<file path="src/rtl/receiver_pkg.sv">
// receiver_pkg: shared constants and types for the UART receive stage.
//   - data width codes (DW_*), stop bit code (SB_2BIT), line idle level
//   - parity mode bit positions, default parameter values
//   - receiver_fsm_e: deframing FSM state encoding
//   - last_bit_idx(): index of the final data bit for a width code
package receiver_pkg;

    localparam logic [1:0] DW_5BIT = 2'b00;
    localparam logic [1:0] DW_6BIT = 2'b01;
    localparam logic [1:0] DW_7BIT = 2'b10;
    localparam logic [1:0] DW_8BIT = 2'b11;

    localparam logic [1:0] SB_2BIT = 2'b01;

    localparam logic RX_LINE_IDLE = 1'b1;

    // parity_mode_i bit meanings
    localparam int PARITY_DIS_BIT = 1;
    localparam int PARITY_ODD_BIT = 0;

    localparam int RX_FIFO_DEPTH_DEF  = 16;
    localparam int CFG_REQ_CYCLES_DEF = 100000;

    typedef enum logic [2:0] {
        RX_IDLE,
        RX_START,
        RX_DATA,
        RX_PARITY,
        RX_STOP,
        RX_CFG_WAIT
    } receiver_fsm_e;

    function automatic logic [2:0] last_bit_idx(input logic [1:0] dw);
        logic [2:0] idx;
        case (dw)
            DW_5BIT: idx = 3'd4;
            DW_6BIT: idx = 3'd5;
            DW_7BIT: idx = 3'd6;
            DW_8BIT: idx = 3'd7;
            default: idx = 3'd7;
        endcase
        return idx;
    endfunction

endpackage

</file>
<file path="src/rtl/receiver_fifo.sv">
// sync_FIFO_buffer: first-word-fall-through synchronous FIFO for received
// bytes. Present only when UART_RX_FIFO_EN is defined; the default build
// uses a single holding register inside receiver instead.
//   clk_i, rst_n_i   clock, asynchronous active-low reset (clears pointers)
//   wr_en_i/wr_data_i  push (caller guarantees not full unless popping)
//   rd_en_i          pop (caller guarantees not empty)
//   rd_data_o        head entry, 0 while empty
//   empty_o, full_o  status
`ifdef UART_RX_FIFO_EN
module sync_FIFO_buffer #(
    parameter int WIDTH = 8,
    parameter int DEPTH = 16
) (
    input  logic             clk_i,
    input  logic             rst_n_i,
    input  logic             wr_en_i,
    input  logic [WIDTH-1:0] wr_data_i,
    input  logic             rd_en_i,
    output logic [WIDTH-1:0] rd_data_o,
    output logic             empty_o,
    output logic             full_o
);
    localparam int AW = $clog2(DEPTH);

    logic [WIDTH-1:0] mem_q [DEPTH];
    logic [AW:0]      wr_ptr_q;
    logic [AW:0]      rd_ptr_q;

    always_ff @(posedge clk_i or negedge rst_n_i) begin
        if (!rst_n_i) begin
            wr_ptr_q <= '0;
            rd_ptr_q <= '0;
        end else begin
            if (wr_en_i) wr_ptr_q <= wr_ptr_q + (AW+1)'(1);
            if (rd_en_i) rd_ptr_q <= rd_ptr_q + (AW+1)'(1);
        end
    end

    always_ff @(posedge clk_i) begin
        if (wr_en_i) mem_q[wr_ptr_q[AW-1:0]] <= wr_data_i;
    end

    // extra pointer MSB distinguishes full from empty
    assign empty_o   = (wr_ptr_q == rd_ptr_q);
    assign full_o    = (wr_ptr_q[AW] != rd_ptr_q[AW]) && (wr_ptr_q[AW-1:0] == rd_ptr_q[AW-1:0]);
    assign rd_data_o = empty_o ? '0 : mem_q[rd_ptr_q[AW-1:0]];

endmodule
`endif

</file>
<file path="src/rtl/receiver.sv">
// receiver: UART receive stage. Oversamples rx_i with the 16x baud tick,
// deframes start/data/parity/stop bits, buffers bytes with per-frame error
// pulses, and flags a peer configuration request (line low CFG_REQ_CYCLES).
// Build option: UART_RX_FIFO_EN selects a RX_FIFO_DEPTH FWFT FIFO;
// otherwise a single holding register (full = !empty).
//   clk_i, rst_n_i            clock, asynchronous active-low reset
//   enable                    allow new frames to start
//   ov_baud_rt_i              16x baud tick
//   rx_i                      serial line, asynchronous, idle high
//   data_width_i, stop_bits_number_i, parity_mode_i   frame format
//   rx_fifo_read_i            pop head byte
//   data_rx_o, rx_fifo_empty_o, rx_fifo_full_o        buffer head/status
//   rx_done_o, parity_error_o, frame_error_o, overrun_error_o  frame pulses
//   config_req_slv_o          configuration request pulse
//
// state       | meaning
// RX_IDLE     | waiting for falling edge with enable=1
// RX_START    | confirm start bit at mid-bit (tick 7)
// RX_DATA     | sample data bits every 16 ticks
// RX_PARITY   | sample and check parity bit
// RX_STOP     | sample one or two stop bits, then push
// RX_CFG_WAIT | config request seen, wait for line high
module receiver
    import receiver_pkg::*;
#(
    parameter int CFG_REQ_CYCLES = CFG_REQ_CYCLES_DEF,
    parameter int RX_FIFO_DEPTH  = RX_FIFO_DEPTH_DEF
) (
    input  logic       clk_i,
    input  logic       rst_n_i,
    input  logic       enable,
    input  logic       ov_baud_rt_i,
    input  logic       rx_i,
    input  logic [1:0] data_width_i,
    input  logic [1:0] stop_bits_number_i,
    input  logic [1:0] parity_mode_i,
    input  logic       rx_fifo_read_i,
    output logic [7:0] data_rx_o,
    output logic       rx_fifo_empty_o,
    output logic       rx_fifo_full_o,
    output logic       rx_done_o,
    output logic       parity_error_o,
    output logic       frame_error_o,
    output logic       overrun_error_o,
    output logic       config_req_slv_o
);
    if (RX_FIFO_DEPTH < 2 || (RX_FIFO_DEPTH & (RX_FIFO_DEPTH - 1)) != 0) begin : g_bad_depth
        $error("RX_FIFO_DEPTH must be a power of two, at least 2");
    end
    if (CFG_REQ_CYCLES < 2) begin : g_bad_cfg
        $error("CFG_REQ_CYCLES must be at least 2");
    end

    localparam int LCW = $clog2(CFG_REQ_CYCLES + 1);
    localparam logic [LCW-1:0] LOW_HIT = LCW'(CFG_REQ_CYCLES - 1);
    localparam logic [LCW-1:0] LOW_SAT = LCW'(CFG_REQ_CYCLES);

    logic           rx_meta_q, rx_sync_q, rx_prev_q;
    receiver_fsm_e  state_q, state_d;
    logic [3:0]     tick_cnt_q, tick_cnt_d;
    logic [2:0]     bit_cnt_q, bit_cnt_d;
    logic           stop_cnt_q, stop_cnt_d;
    logic [7:0]     shift_q, shift_d;
    logic           par_err_q, par_err_d;
    logic           frm_err_q, frm_err_d;
    logic [LCW-1:0] low_cnt_q;
    logic           push, cfg_hit, fall, mid_bit;
    logic           rx_done_q, par_pulse_q, frm_pulse_q, ovr_pulse_q, cfg_pulse_q;
    logic           full, empty, pop;

    always_ff @(posedge clk_i or negedge rst_n_i) begin
        if (!rst_n_i) begin
            rx_meta_q <= RX_LINE_IDLE;
            rx_sync_q <= RX_LINE_IDLE;
            rx_prev_q <= RX_LINE_IDLE;
        end else begin
            rx_meta_q <= rx_i;
            rx_sync_q <= rx_meta_q;
            rx_prev_q <= rx_sync_q;
        end
    end

    assign fall = rx_prev_q & ~rx_sync_q;

    // Saturates one past the hit value so a single low run fires once.
    always_ff @(posedge clk_i or negedge rst_n_i) begin
        if (!rst_n_i)                low_cnt_q <= '0;
        else if (rx_sync_q)          low_cnt_q <= '0;
        else if (low_cnt_q != LOW_SAT) low_cnt_q <= low_cnt_q + LCW'(1);
    end

    assign cfg_hit = ~rx_sync_q && (low_cnt_q == LOW_HIT);

    always_comb begin
        state_d    = state_q;
        tick_cnt_d = tick_cnt_q;
        bit_cnt_d  = bit_cnt_q;
        stop_cnt_d = stop_cnt_q;
        shift_d    = shift_q;
        par_err_d  = par_err_q;
        frm_err_d  = frm_err_q;
        push       = 1'b0;
        mid_bit    = ov_baud_rt_i && (tick_cnt_q == 4'd15);
        // 4-bit tick counter wraps 15 -> 0, restarting each bit period
        if (ov_baud_rt_i && state_q inside {RX_DATA, RX_PARITY, RX_STOP})
            tick_cnt_d = tick_cnt_q + 4'd1;
        case (state_q)
            RX_IDLE: begin
                if (enable && fall) begin
                    state_d    = RX_START;
                    tick_cnt_d = '0;
                    bit_cnt_d  = '0;
                    stop_cnt_d = 1'b0;
                    shift_d    = '0;
                    par_err_d  = 1'b0;
                    frm_err_d  = 1'b0;
                end
            end
            RX_START: begin
                if (ov_baud_rt_i) begin
                    if (tick_cnt_q == 4'd7) begin
                        tick_cnt_d = '0;
                        state_d    = rx_sync_q ? RX_IDLE : RX_DATA;
                    end else begin
                        tick_cnt_d = tick_cnt_q + 4'd1;
                    end
                end
            end
            RX_DATA: begin
                if (mid_bit) begin
                    shift_d[bit_cnt_q] = rx_sync_q;
                    if (bit_cnt_q == last_bit_idx(data_width_i)) begin
                        bit_cnt_d = '0;
                        state_d   = parity_mode_i[PARITY_DIS_BIT] ? RX_STOP : RX_PARITY;
                    end else begin
                        bit_cnt_d = bit_cnt_q + 3'd1;
                    end
                end
            end
            RX_PARITY: begin
                if (mid_bit) begin
                    par_err_d = ((^shift_q) ^ rx_sync_q) != parity_mode_i[PARITY_ODD_BIT];
                    state_d   = RX_STOP;
                end
            end
            RX_STOP: begin
                if (mid_bit) begin
                    frm_err_d = frm_err_q | ~rx_sync_q;
                    if (stop_bits_number_i == SB_2BIT && !stop_cnt_q) begin
                        stop_cnt_d = 1'b1;
                    end else begin
                        push    = 1'b1;
                        state_d = RX_IDLE;
                    end
                end
            end
            RX_CFG_WAIT: begin
                if (rx_sync_q) state_d = RX_IDLE;
            end
            default: state_d = RX_IDLE;
        endcase
        // a configuration request aborts whatever frame is in flight
        if (cfg_hit) begin
            state_d = RX_CFG_WAIT;
            push    = 1'b0;
        end
    end

    always_ff @(posedge clk_i or negedge rst_n_i) begin
        if (!rst_n_i) begin
            state_q    <= RX_IDLE;
            tick_cnt_q <= '0;
            bit_cnt_q  <= '0;
            stop_cnt_q <= 1'b0;
            shift_q    <= '0;
            par_err_q  <= 1'b0;
            frm_err_q  <= 1'b0;
        end else begin
            state_q    <= state_d;
            tick_cnt_q <= tick_cnt_d;
            bit_cnt_q  <= bit_cnt_d;
            stop_cnt_q <= stop_cnt_d;
            shift_q    <= shift_d;
            par_err_q  <= par_err_d;
            frm_err_q  <= frm_err_d;
        end
    end

    assign pop = rx_fifo_read_i & ~empty;

    always_ff @(posedge clk_i or negedge rst_n_i) begin
        if (!rst_n_i) begin
            rx_done_q   <= 1'b0;
            par_pulse_q <= 1'b0;
            frm_pulse_q <= 1'b0;
            ovr_pulse_q <= 1'b0;
            cfg_pulse_q <= 1'b0;
        end else begin
            rx_done_q   <= push;
            par_pulse_q <= push & par_err_q;
            frm_pulse_q <= push & frm_err_d;
            ovr_pulse_q <= push & full & ~pop;
            cfg_pulse_q <= cfg_hit;
        end
    end

`ifdef UART_RX_FIFO_EN
    sync_FIFO_buffer #(
        .WIDTH (8),
        .DEPTH (RX_FIFO_DEPTH)
    ) u_rx_fifo (
        .clk_i     (clk_i),
        .rst_n_i   (rst_n_i),
        .wr_en_i   (push & (~full | pop)),
        .wr_data_i (shift_q),
        .rd_en_i   (pop),
        .rd_data_o (data_rx_o),
        .empty_o   (empty),
        .full_o    (full)
    );
`else
    logic [7:0] hold_q;
    logic       valid_q;

    always_ff @(posedge clk_i or negedge rst_n_i) begin
        if (!rst_n_i) begin
            hold_q  <= '0;
            valid_q <= 1'b0;
        end else if (push && (!valid_q || pop)) begin
            hold_q  <= shift_q;
            valid_q <= 1'b1;
        end else if (pop) begin
            valid_q <= 1'b0;
        end
    end

    assign empty     = ~valid_q;
    assign full      = valid_q;
    assign data_rx_o = valid_q ? hold_q : 8'h00;
`endif

    assign rx_fifo_empty_o  = empty;
    assign rx_fifo_full_o   = full;
    assign rx_done_o        = rx_done_q;
    assign parity_error_o   = par_pulse_q;
    assign frame_error_o    = frm_pulse_q;
    assign overrun_error_o  = ovr_pulse_q;
    assign config_req_slv_o = cfg_pulse_q;

endmodule
</file>
<file path="config.mk">
export PLATFORM = ihp-sg13g2
export DESIGN_NAME = receiver
export DESIGN_NICKNAME = d
export VERILOG_FILES = /design/src/rtl/receiver_pkg.sv /design/src/rtl/receiver_fifo.sv /design/src/rtl/receiver.sv
export SDC_FILE = /design/constraint.sdc
export NUM_CORES = 1
export LEC_CHECK = 0
export ABC_CLOCK_PERIOD_IN_PS = 1900
export BUFFER_PORTS_ARGS = -buffer_cell sg13g2_buf_2
export CAP_MARGIN = 20
export CORE_UTILIZATION = 52
export CTS_CLUSTER_DIAMETER = 40
export DETAILED_ROUTE_END_ITERATION = 10
export PLACE_DENSITY_LB_ADDON = 0.15
export SLEW_MARGIN = 20
export SYNTH_ARGS = -nofsm -noshare
export SYNTH_HDL_FRONTEND = slang
export SYNTH_SLANG_ARGS = --single-unit
</file>
<file path="constraint.sdc">
create_clock -name clk_i -period 1.9 [get_ports clk_i]
set_input_delay 0.19 -clock clk_i [delete_from_list [all_inputs] [get_ports clk_i]]
set_output_delay 0.19 -clock clk_i [all_outputs]
set_load 0.005 [all_outputs]
</file>
==> results.cfg, run 1 <==
[outcome]
status = finished clean

[sta]
setup_viol = 0
fin_skew_ns = 0.00784
finalCriticalPeriod_ns = 1.53
rsz0062_at_grt = no
finalSetupTns_ns = 0
slew_headroom = 0.776
fmax_mhz = 655
drv_slew = 0
timing.hold.ws_ns = 0.0538
final_hold_viol_count = 0
tightest_slew_ns = 0.563
fanout_violations = 0
timing.final.crit_share = 0.804

[drt]
vias = 2181
drcViolationCount = 0
via_per_inst = 6.16
wirelength_um = 7840
drt_iter0_markers = 145
wl_per_cell_um = 22.2
dr.pass1.iters = 4
ant_nets = 0

[floorplanning]
rows = 26
fp.dieH_um = 136
tap_cells = 0
dieArea_um2 = 18400
die_x_um = 136
start_util = 0.534
core-area_um2 = 9860
ios = 27

[clock_network]
cts_hold_buf = 0
cts_resized = 0
insertion_delay_ns = 0.24
clockBufferDepth = 2
cts_root_buf = buf_4
cts_setup_buffers = 0
path_clk_slew_ns = 0.05
cts_htree_levels = 3
cts_tree = built
clock_sinks = 55
cts_buffers = 9

[yosys]
ys_warn_count = 1
syn_area_per_cell_um2 = 17.0
syn-cell-area_um2 = 5260
synth.distinct_cells = 30
synth_nets = 321
synth_cells = 309
seq_area_frac_synth = 0.512
ys_seq_elements = 55

[critical_path]
endpoint_kind = register
cp.required_ns = 2.01
setup.worst_path.class = reg -> reg
cp_max_fo = 8
cp.arrival_ns = 1.64
ff2ff_path_depth = 4
start_kind = register

[power]
p_int_uw = 2010
totalPowerFinal_uw = 2530
powerDensity_nw_per_um2 = 448
switching_power_uw = 526
p_clk_frac = 0.163
power_frac_seq = 0.675
comb_power_share = 0.162
switching_share = 0.208
leakage_uw = 0.290
ir_drop_v = 0.00407

[final_layout]
antennaDiodeCount = 0
fillCellCount = 527
fin_area_um2 = 5650
final_util = 0.573
syn_to_final_growth_pct = 7.41
drive_above_1_share = 0.105
final_common_cell = dfrbpq_1
final_cell_mix = dfrbpq_1, o21ai_1, and2_1
nets = 367

[min_path]
holdPathStages = 2
hp-class = in -> reg

[global_route]
grt_usage = 0.0646
gr-total-overflow = 0
antenna_found_initial = 0
grt_pass1_vias = 2281
grt_first_pass_wirelength_um = 13300
grt_max_degree = 9

[place]
placed_area_um2 = 5520
port-buffer-count = 26
place.gp.congestion = 0.463
place_hpwl_um = 6070

[flow_run]
drv_cap = 0
[registers in the layout, indices dropped and copies added (netlist names), 3 cells and up]
name,cells
hold_q,8
tick_cnt_q,4
state_q,3
bit_cnt_q,3
shift_q,8
low_cnt_q,17
[logic make-up (layout without fill, tap and decap cells)]
logic type | Yosys count | after routing | share of synthesized area
buf+inv | 32 | 77 | 0.0476
simple gates | 115 | 115 | 0.202
compound gates | 69 | 69 | 0.127
mux | 11 | 11 | 0.0379
flops | 55 | 55 | 0.512
xor+xnor | 27 | 27 | 0.0745
[synthesized netlist by cell type]
library cell / instances / area, µm²
nor2b_1: 2 / 18.1
nor4_1: 1 / 10.9
xor2_1: 4 / 58.1
nand2_1: 14 / 102
or2_1: 4 / 36.3
a21oi_1: 21 / 191
nand4_1: 10 / 109
a22oi_1: 1 / 10.8
nor3_1: 4 / 36.3
inv_1: 16 / 87.1
buf_8: 2 / 47.2
and2_1: 34 / 308
nor4_2: 1 / 21.8
and4_1: 6 / 87.1
buf_4: 1 / 14.5
and3_1: 1 / 12.7
mux2_1: 11 / 200
or3_1: 1 / 12.7
nand3_1: 8 / 72.6
dfrbpq_1: 55 / 2690
buf_1: 9 / 65.3
nand2b_1: 8 / 72.6
o21ai_1: 37 / 336
a221oi_1: 1 / 14.5
nand3b_1: 1 / 12.7
xnor2_1: 23 / 334
buf_2: 4 / 36.3
nor2_1: 19 / 138
a21o_1: 9 / 114
nor2_2: 1 / 10.9
[routing by layer]
layer | vias to the layer above | routed length, µm | global-route usage
Metal1 | 1183 | - | -
Metal2 | 966 | 4230 | 0.164
Metal5 | - | 0 | 0
Metal3 | 32 | 3430 | 0.101
Metal4 | 0 | 182 | 0.00128
[stage by stage]
step                worst slack [ns]  std cells
finish                         0.373        354
global route                   0.199        354
CTS                            0.368        354
detailed placement             0.331        344
global placement               0.360        344
floorplan                      0.752        309
[layout make-up]
class | instances | area (µm²) | area share
inverter | 16 | 87.1 | 0.0154
sequential | 55 | 2690 | 0.477
clock buffer | 9 | 131 | 0.0231
timing repair buffer | 51 | 417 | 0.0738
multi-input combinational | 222 | 2320 | 0.410
clock inverter | 1 | 5.44 | 0.000963
[worst paths after layout]
kind / slack (ns) / endpoint / from
max reg2reg: 0.37 / hold_q[2] / tick_cnt_q[1]
max in group asynchronous: 1.14 / rx_done_o / rst_n_i
min reg2reg: 0.20 / rx_sync_q / rx_meta_q
max: 0.37 / hold_q[2] / tick_cnt_q[1]
min: 0.05 / rx_meta_q / rx_i
min in group asynchronous: 0.19 / shift_q[0] / rst_n_i
[critical path, cell delays in order (launching register included)]
cell,delay (ns)
dfrbpq_1,0.22
and4_1,0.25
and3_1,0.20
nand4_1,0.50
mux2_1,0.24
[power by group through the flow]
stage / clock (µW) / sequential, µW / combinational, µW
2_1_floorplan: 0 / 1710 / 330
3_3_place_gp: 0 / 1730 / 406
3_5_place_dp: 0 / 1730 / 402
4_1_cts: 431 / 1710 / 406
5_1_grt: 470 / 1710 / 463
6_report: 412 / 1710 / 411
Note: power is estimated with default switching activity, not from simulation.
==> run 2: changes to the inputs <==
- ABC_CLOCK_PERIOD_IN_PS: 1900 -> 1300
- clock period: 1.9 -> 1.3 ns (I/O delays scaled with it)
==> run 2 against run 1 <==
Largest cell class unchanged. Setup slack got worse by 0.31 ns. Core utilization grew 2.0 points. Flip-flop and latch count stayed put. Critical path depth up 1. Sequential share of layout area fell by 1.5 points. Design area is 3.5% higher. Count of clock-buffer cells in the layout unchanged. Fmax grew 24%. Clock skew is 0.0025 ns lower. First-iteration DRC count shrank 25%. Worst hold slack improved by 0.060 ns.
==> results.cfg, run 2 (synthesized netlist as in run 1, its figures left out) <==
[outcome]
status = finished clean

[critical_path]
rrSetupSlack_ns = 0.07
endpoint_kind = register
worstReg2RegEnd = shift_q[5]
max_stage_delay_ns = 0.22
cp.required_ns = 1.40
cp.arrival_ns = 1.34
cp_max_fo = 4
ff2ff_path_depth = 5
reg2reg_from = tick_cnt_q[0]
start_kind = register
crit_chain = and4_1 -> nand3_1 -> nor3_1 -> nand2_1 -> o21ai_1
setup.worst_path.class = reg -> reg
slowest_stage = dfrbpq_1

[place]
place_ws_ns = 0.0152
place.gp.congestion = 0.473
place_hpwl_um = 6430
port-buffer-count = 26

[floorplanning]
rows = 26
core-area_um2 = 9860
die_x_um = 136
start_util = 0.534
dieArea_um2 = 18400
fp.dieH_um = 136
ios = 27
tap_cells = 0

[power]
p_clk_frac = 0.161
comb_power_share = 0.162
switching_share = 0.207
ir_drop_v = 0.00456
switching_power_uw = 768
power_frac_seq = 0.676
powerDensity_nw_per_um2 = 635
leakage_uw = 0.279
p_int_uw = 2950

[sta]
rsz0062_at_grt = yes
drv_slew = 0
final_hold_viol_count = 0
timing.hold.ws_ns = 0.114
worst_slack_ns = 0.0656
tightest_slew_ns = 0.237
timing.final.crit_share = 0.950
slew_headroom = 0.906
fmax_mhz = 810
finalCriticalPeriod_ns = 1.23
setup_viol = 0
fin_skew_ns = 0.00537
fanout_violations = 0
finalSetupTns_ns = 0

[clock_network]
cts_root_buf = buf_4
clockBufferDepth = 2
path_clk_slew_ns = 0.05
cts_tree = built
cts_buffers = 9
clock_sinks = 55
insertion_delay_ns = 0.24
cts_htree_levels = 3

[global_route]
grt_usage = 0.0682
grt_max_degree = 9
antenna_found_initial = 0
gr-total-overflow = 0
grt_pass1_vias = 2296
grt_first_pass_wirelength_um = 14100

[min_path]
holdPathStages = 3
hold_end = tick_cnt_q[0]
hp-class = in -> reg
holdCritStartpoint = ov_baud_rt_i

[final_layout]
fillCellCount = 538
antennaDiodeCount = 0
top_regs = low_cnt_q: 17 flops, hold_q: 8 flops, shift_q: 8 flops
final_common_cell = dfrbpq_1
drive_above_1_share = 0.134
largest_reg_flops = 17
nets = 385
syn_to_final_growth_pct = 11.1
regMostFlops = low_cnt_q
final_util = 0.593
final_cell_mix = dfrbpq_1, o21ai_1, buf_1

[drt]
drcViolationCount = 0
drt_iter0_markers = 109
vias = 2239
via_per_inst = 6.02
wl_per_cell_um = 22.4
wirelength_um = 8340
ant_nets = 0
dr.pass1.iters = 6

[flow_run]
drv_cap = 0
-- run 2: how the worst max path moves through the flow --
stage	start	to	slack [ns]	cells after the start
2_1_floorplan	low_cnt_q[1]	hold_q[3]	0.15	6
3_3_place_gp	low_cnt_q[2]	low_cnt_q[12]	0.04	6
3_5_place_dp	low_cnt_q[0]	low_cnt_q[12]	0.02	6
4_1_cts	low_cnt_q[2]	low_cnt_q[12]	0.001	6
5_1_grt	low_cnt_q[15]	hold_q[0]	-0.04	6
6_report	tick_cnt_q[0]	shift_q[5]	0.07	5
-- run 2: through the flow --
stage	instance area [µm²]	power, µW	std cells
2_1_floorplan	5260	2990	309
3_3_place_gp	5640	3130	356
3_5_place_dp	5640	3140	356
4_1_cts	5800	3730	367
5_1_grt	5850	3900	372
6_report	5850	3720	372
-- run 2: metal layers --
metal / vias up / track usage / wire length [µm]
Metal3: 39 / 0.100 / 3590
Metal5: - / 0 / 0
Metal1: 1218 / - / -
Metal4: 0 / 0.00128 / 204
Metal2: 982 / 0.181 / 4550
-- run 2: area by class of cell --
| class | count | area, µm² | area share |
|---|---|---|---|
| clock inverters | 1 | 5.44 | 0.000931 |
| clock buffers | 9 | 131 | 0.0223 |
| flip-flops and latches | 55 | 2700 | 0.462 |
| inverters | 16 | 88.9 | 0.0152 |
| multi-input cells | 222 | 2330 | 0.398 |
| repair buffers | 69 | 597 | 0.102 |
-- run 2: worst max-delay path, delay by kind of cell (launching register included) --
family | cells | cell delay, ns
AND/OR/NAND/NOR | 4 | 0.75
flip-flops | 1 | 0.22
AO/OA/AOI/OAI | 1 | 0.12
-- run 2: power by group through the flow --
| stage | Sequential [µW] | Combinational [µW] | Clock, µW |
|---|---|---|---|
| 2_1_floorplan | 2510 | 482 | 0 |
| 3_3_place_gp | 2540 | 590 | 0 |
| 3_5_place_dp | 2540 | 600 | 0 |
| 4_1_cts | 2510 | 601 | 619 |
| 5_1_grt | 2520 | 687 | 689 |
| 6_report | 2510 | 603 | 599 |
-- run 2: timing repair --
| action | in CTS | in global routing |
|---|---|---|
| hold buffers | 1 | 0 |
| endpoints found under the setup margin | 0 | 25 |
| endpoints found under the hold margin | 1 | 0 |
| resized for setup | 0 | 8 |
| setup buffers | 0 | 5 |
==> run 3: changes to the inputs <==
- CORE_UTILIZATION: 52 -> 53
==> run 3 against run 2 <==
Design area fell by 0.78%. Routed wire length is 2.2% higher. Sequential share of layout area up 0.30 points. Count of clock-buffer cells in the layout stayed put. Critical path depth grew 1. Critical endpoint is now bit_cnt_q[2].
==> results.cfg, run 3 (synthesized netlist as in run 1, its figures left out) <==
[min_path]
holdPathStages = 3
hp-class = in -> reg

[final_layout]
final_util = 0.618
fillCellCount = 484
syn_to_final_growth_pct = 10.3
largest_reg_flops = 17
regMostFlops = low_cnt_q
drive_above_1_share = 0.130
final_common_cell = dfrbpq_1
antennaDiodeCount = 0
nets = 381
final_cell_mix = dfrbpq_1, o21ai_1, and2_1
area.sequential_um2 = 2700
fin_area_um2 = 5800
multi_input_comb_area_um2 = 2320
top_regs = low_cnt_q: 17 flops, hold_q: 8 flops, shift_q: 8 flops

[clock_network]
cts_htree_levels = 3
cts_tree = built
cts_buffers = 9
cts_root_buf = buf_4
clockBufferDepth = 2
clock_sinks = 55
path_clk_slew_ns = 0.05
insertion_delay_ns = 0.24

[sta]
rsz0062_at_grt = yes
slew_headroom = 0.904
fanout_violations = 0
finalCriticalPeriod_ns = 1.20
fmax_mhz = 830
drv_slew = 0
worst_slack_ns = 0.0951
final_hold_viol_count = 0
fin_skew_ns = 0.00705
timing.final.crit_share = 0.927
setup_viol = 0
tightest_slew_ns = 0.240

[critical_path]
setup.worst_path.class = reg -> reg
slowest_stage = dfrbpq_1
max_stage_delay_ns = 0.23
cp.required_ns = 1.42
startpoint = tick_cnt_q[1]
rrSetupSlack_ns = 0.1
crit_chain = and4_2 -> buf_2 -> and2_1 -> nand4_1 -> nor3_1 -> a21o_1
endpoint = bit_cnt_q[2]
endpoint_kind = register
reg2reg_from = tick_cnt_q[1]
cp.arrival_ns = 1.33
ff2ff_path_depth = 6
cp_max_fo = 6
worstReg2RegEnd = bit_cnt_q[2]
start_kind = register

[drt]
drcViolationCount = 0
wl_per_cell_um = 23.2
wirelength_um = 8520
ant_nets = 0
dr_wl_metal3_um = 3880
dr.pass1.iters = 4
drt_iter0_markers = 117
vias = 2228
wl_metal2_um = 4480
via_per_inst = 6.05
metal4WireLength_um = 165

[floorplanning]
start_util = 0.561
ios = 27
die_x_um = 135
dieArea_um2 = 18100
tap_cells = 0
fp.dieH_um = 135
rows = 25
core-area_um2 = 9390

[place]
port-buffer-count = 26
place_hpwl_um = 6380
place.gp.congestion = 0.455
placed_area_um2 = 5630
place_ws_ns = 0.0741

[global_route]
grt_pass1_vias = 2359
gr-total-overflow = 0
grt_first_pass_wirelength_um = 13900
grt_max_degree = 9
antenna_found_initial = 0
grt_usage = 0.0680

[power]
powerDensity_nw_per_um2 = 643
leakage_uw = 0.253
totalPowerFinal_uw = 3730
ir_drop_v = 0.00565

[flow_run]
drv_cap = 0

[outcome]
status = finished clean
-- run 3: cell count changes in the layout (fill, tap and decap cells not counted), moves of 2 or more --
cell      change
buf_2         +2
dfrbpq_2      -2
dfrbpq_1      +2
buf_1         -6
-- run 3: worst max-delay path: cells and delay by family (launching register included) --
| kind | cells | cell delay [ns] |
|---|---|---|
| AND/OR/NAND/NOR | 4 | 0.65 |
| flip-flops | 1 | 0.23 |
| buffers and inverters | 1 | 0.12 |
| AO/OA/AOI/OAI | 1 | 0.10 |
-- run 3: layer usage --
layer | part of all wire | global-route usage
Metal3 | 0.45 | 0.111
Metal4 | 0.019 | 0
Metal2 | 0.53 | 0.167
Metal5 | 0 | 0
-- run 3: through the flow --
step           std cells  hold slack (ns)  TNS [ns]
5_1_grt              368           0.0896   -0.0990
3_3_place_gp         355            0.187         0
2_1_floorplan        309            0.181         0
3_5_place_dp         355            0.186         0
6_report             368            0.107         0
4_1_cts              366           0.0916         0
-- run 3: layout make-up --
| type | instances | share of cell area |
|---|---|---|
| Sequential cell | 55 | 0.465 |
| Inverter | 16 | 0.0150 |
| Clock inverter | 1 | 0.000938 |
| Timing Repair Buffer | 65 | 0.0969 |
| Clock buffer | 9 | 0.0225 |
| Multi-Input combinational cell | 222 | 0.400 |
-- run 3: worst min-delay path by stage --
stage / endpoint / start / slack, ns
floorplan: rx_meta_q / rx_i / 0.18
global route: tick_cnt_q[0] / ov_baud_rt_i / 0.09
finish: overrun_error_o / rx_fifo_read_i / 0.11
CTS: overrun_error_o / rx_fifo_read_i / 0.09
detailed placement: rx_sync_q / rx_meta_q / 0.19
global placement: rx_sync_q / rx_meta_q / 0.19
-- run 3: timing repair --
action / CTS / global route
gates resized for setup: 0 / 4
setup buffers: 0 / 2
endpoints found under the hold margin: 1 / 0
hold buffers: 1 / 0
setup endpoints to repair: 0 / 23
-- run 3: power by group --
part           internal, µW  total, µW  switching, µW
sequential             2430       2510           72.5
clock                   258        607            349
combinational           255        617            362
total                  2950       3730            783
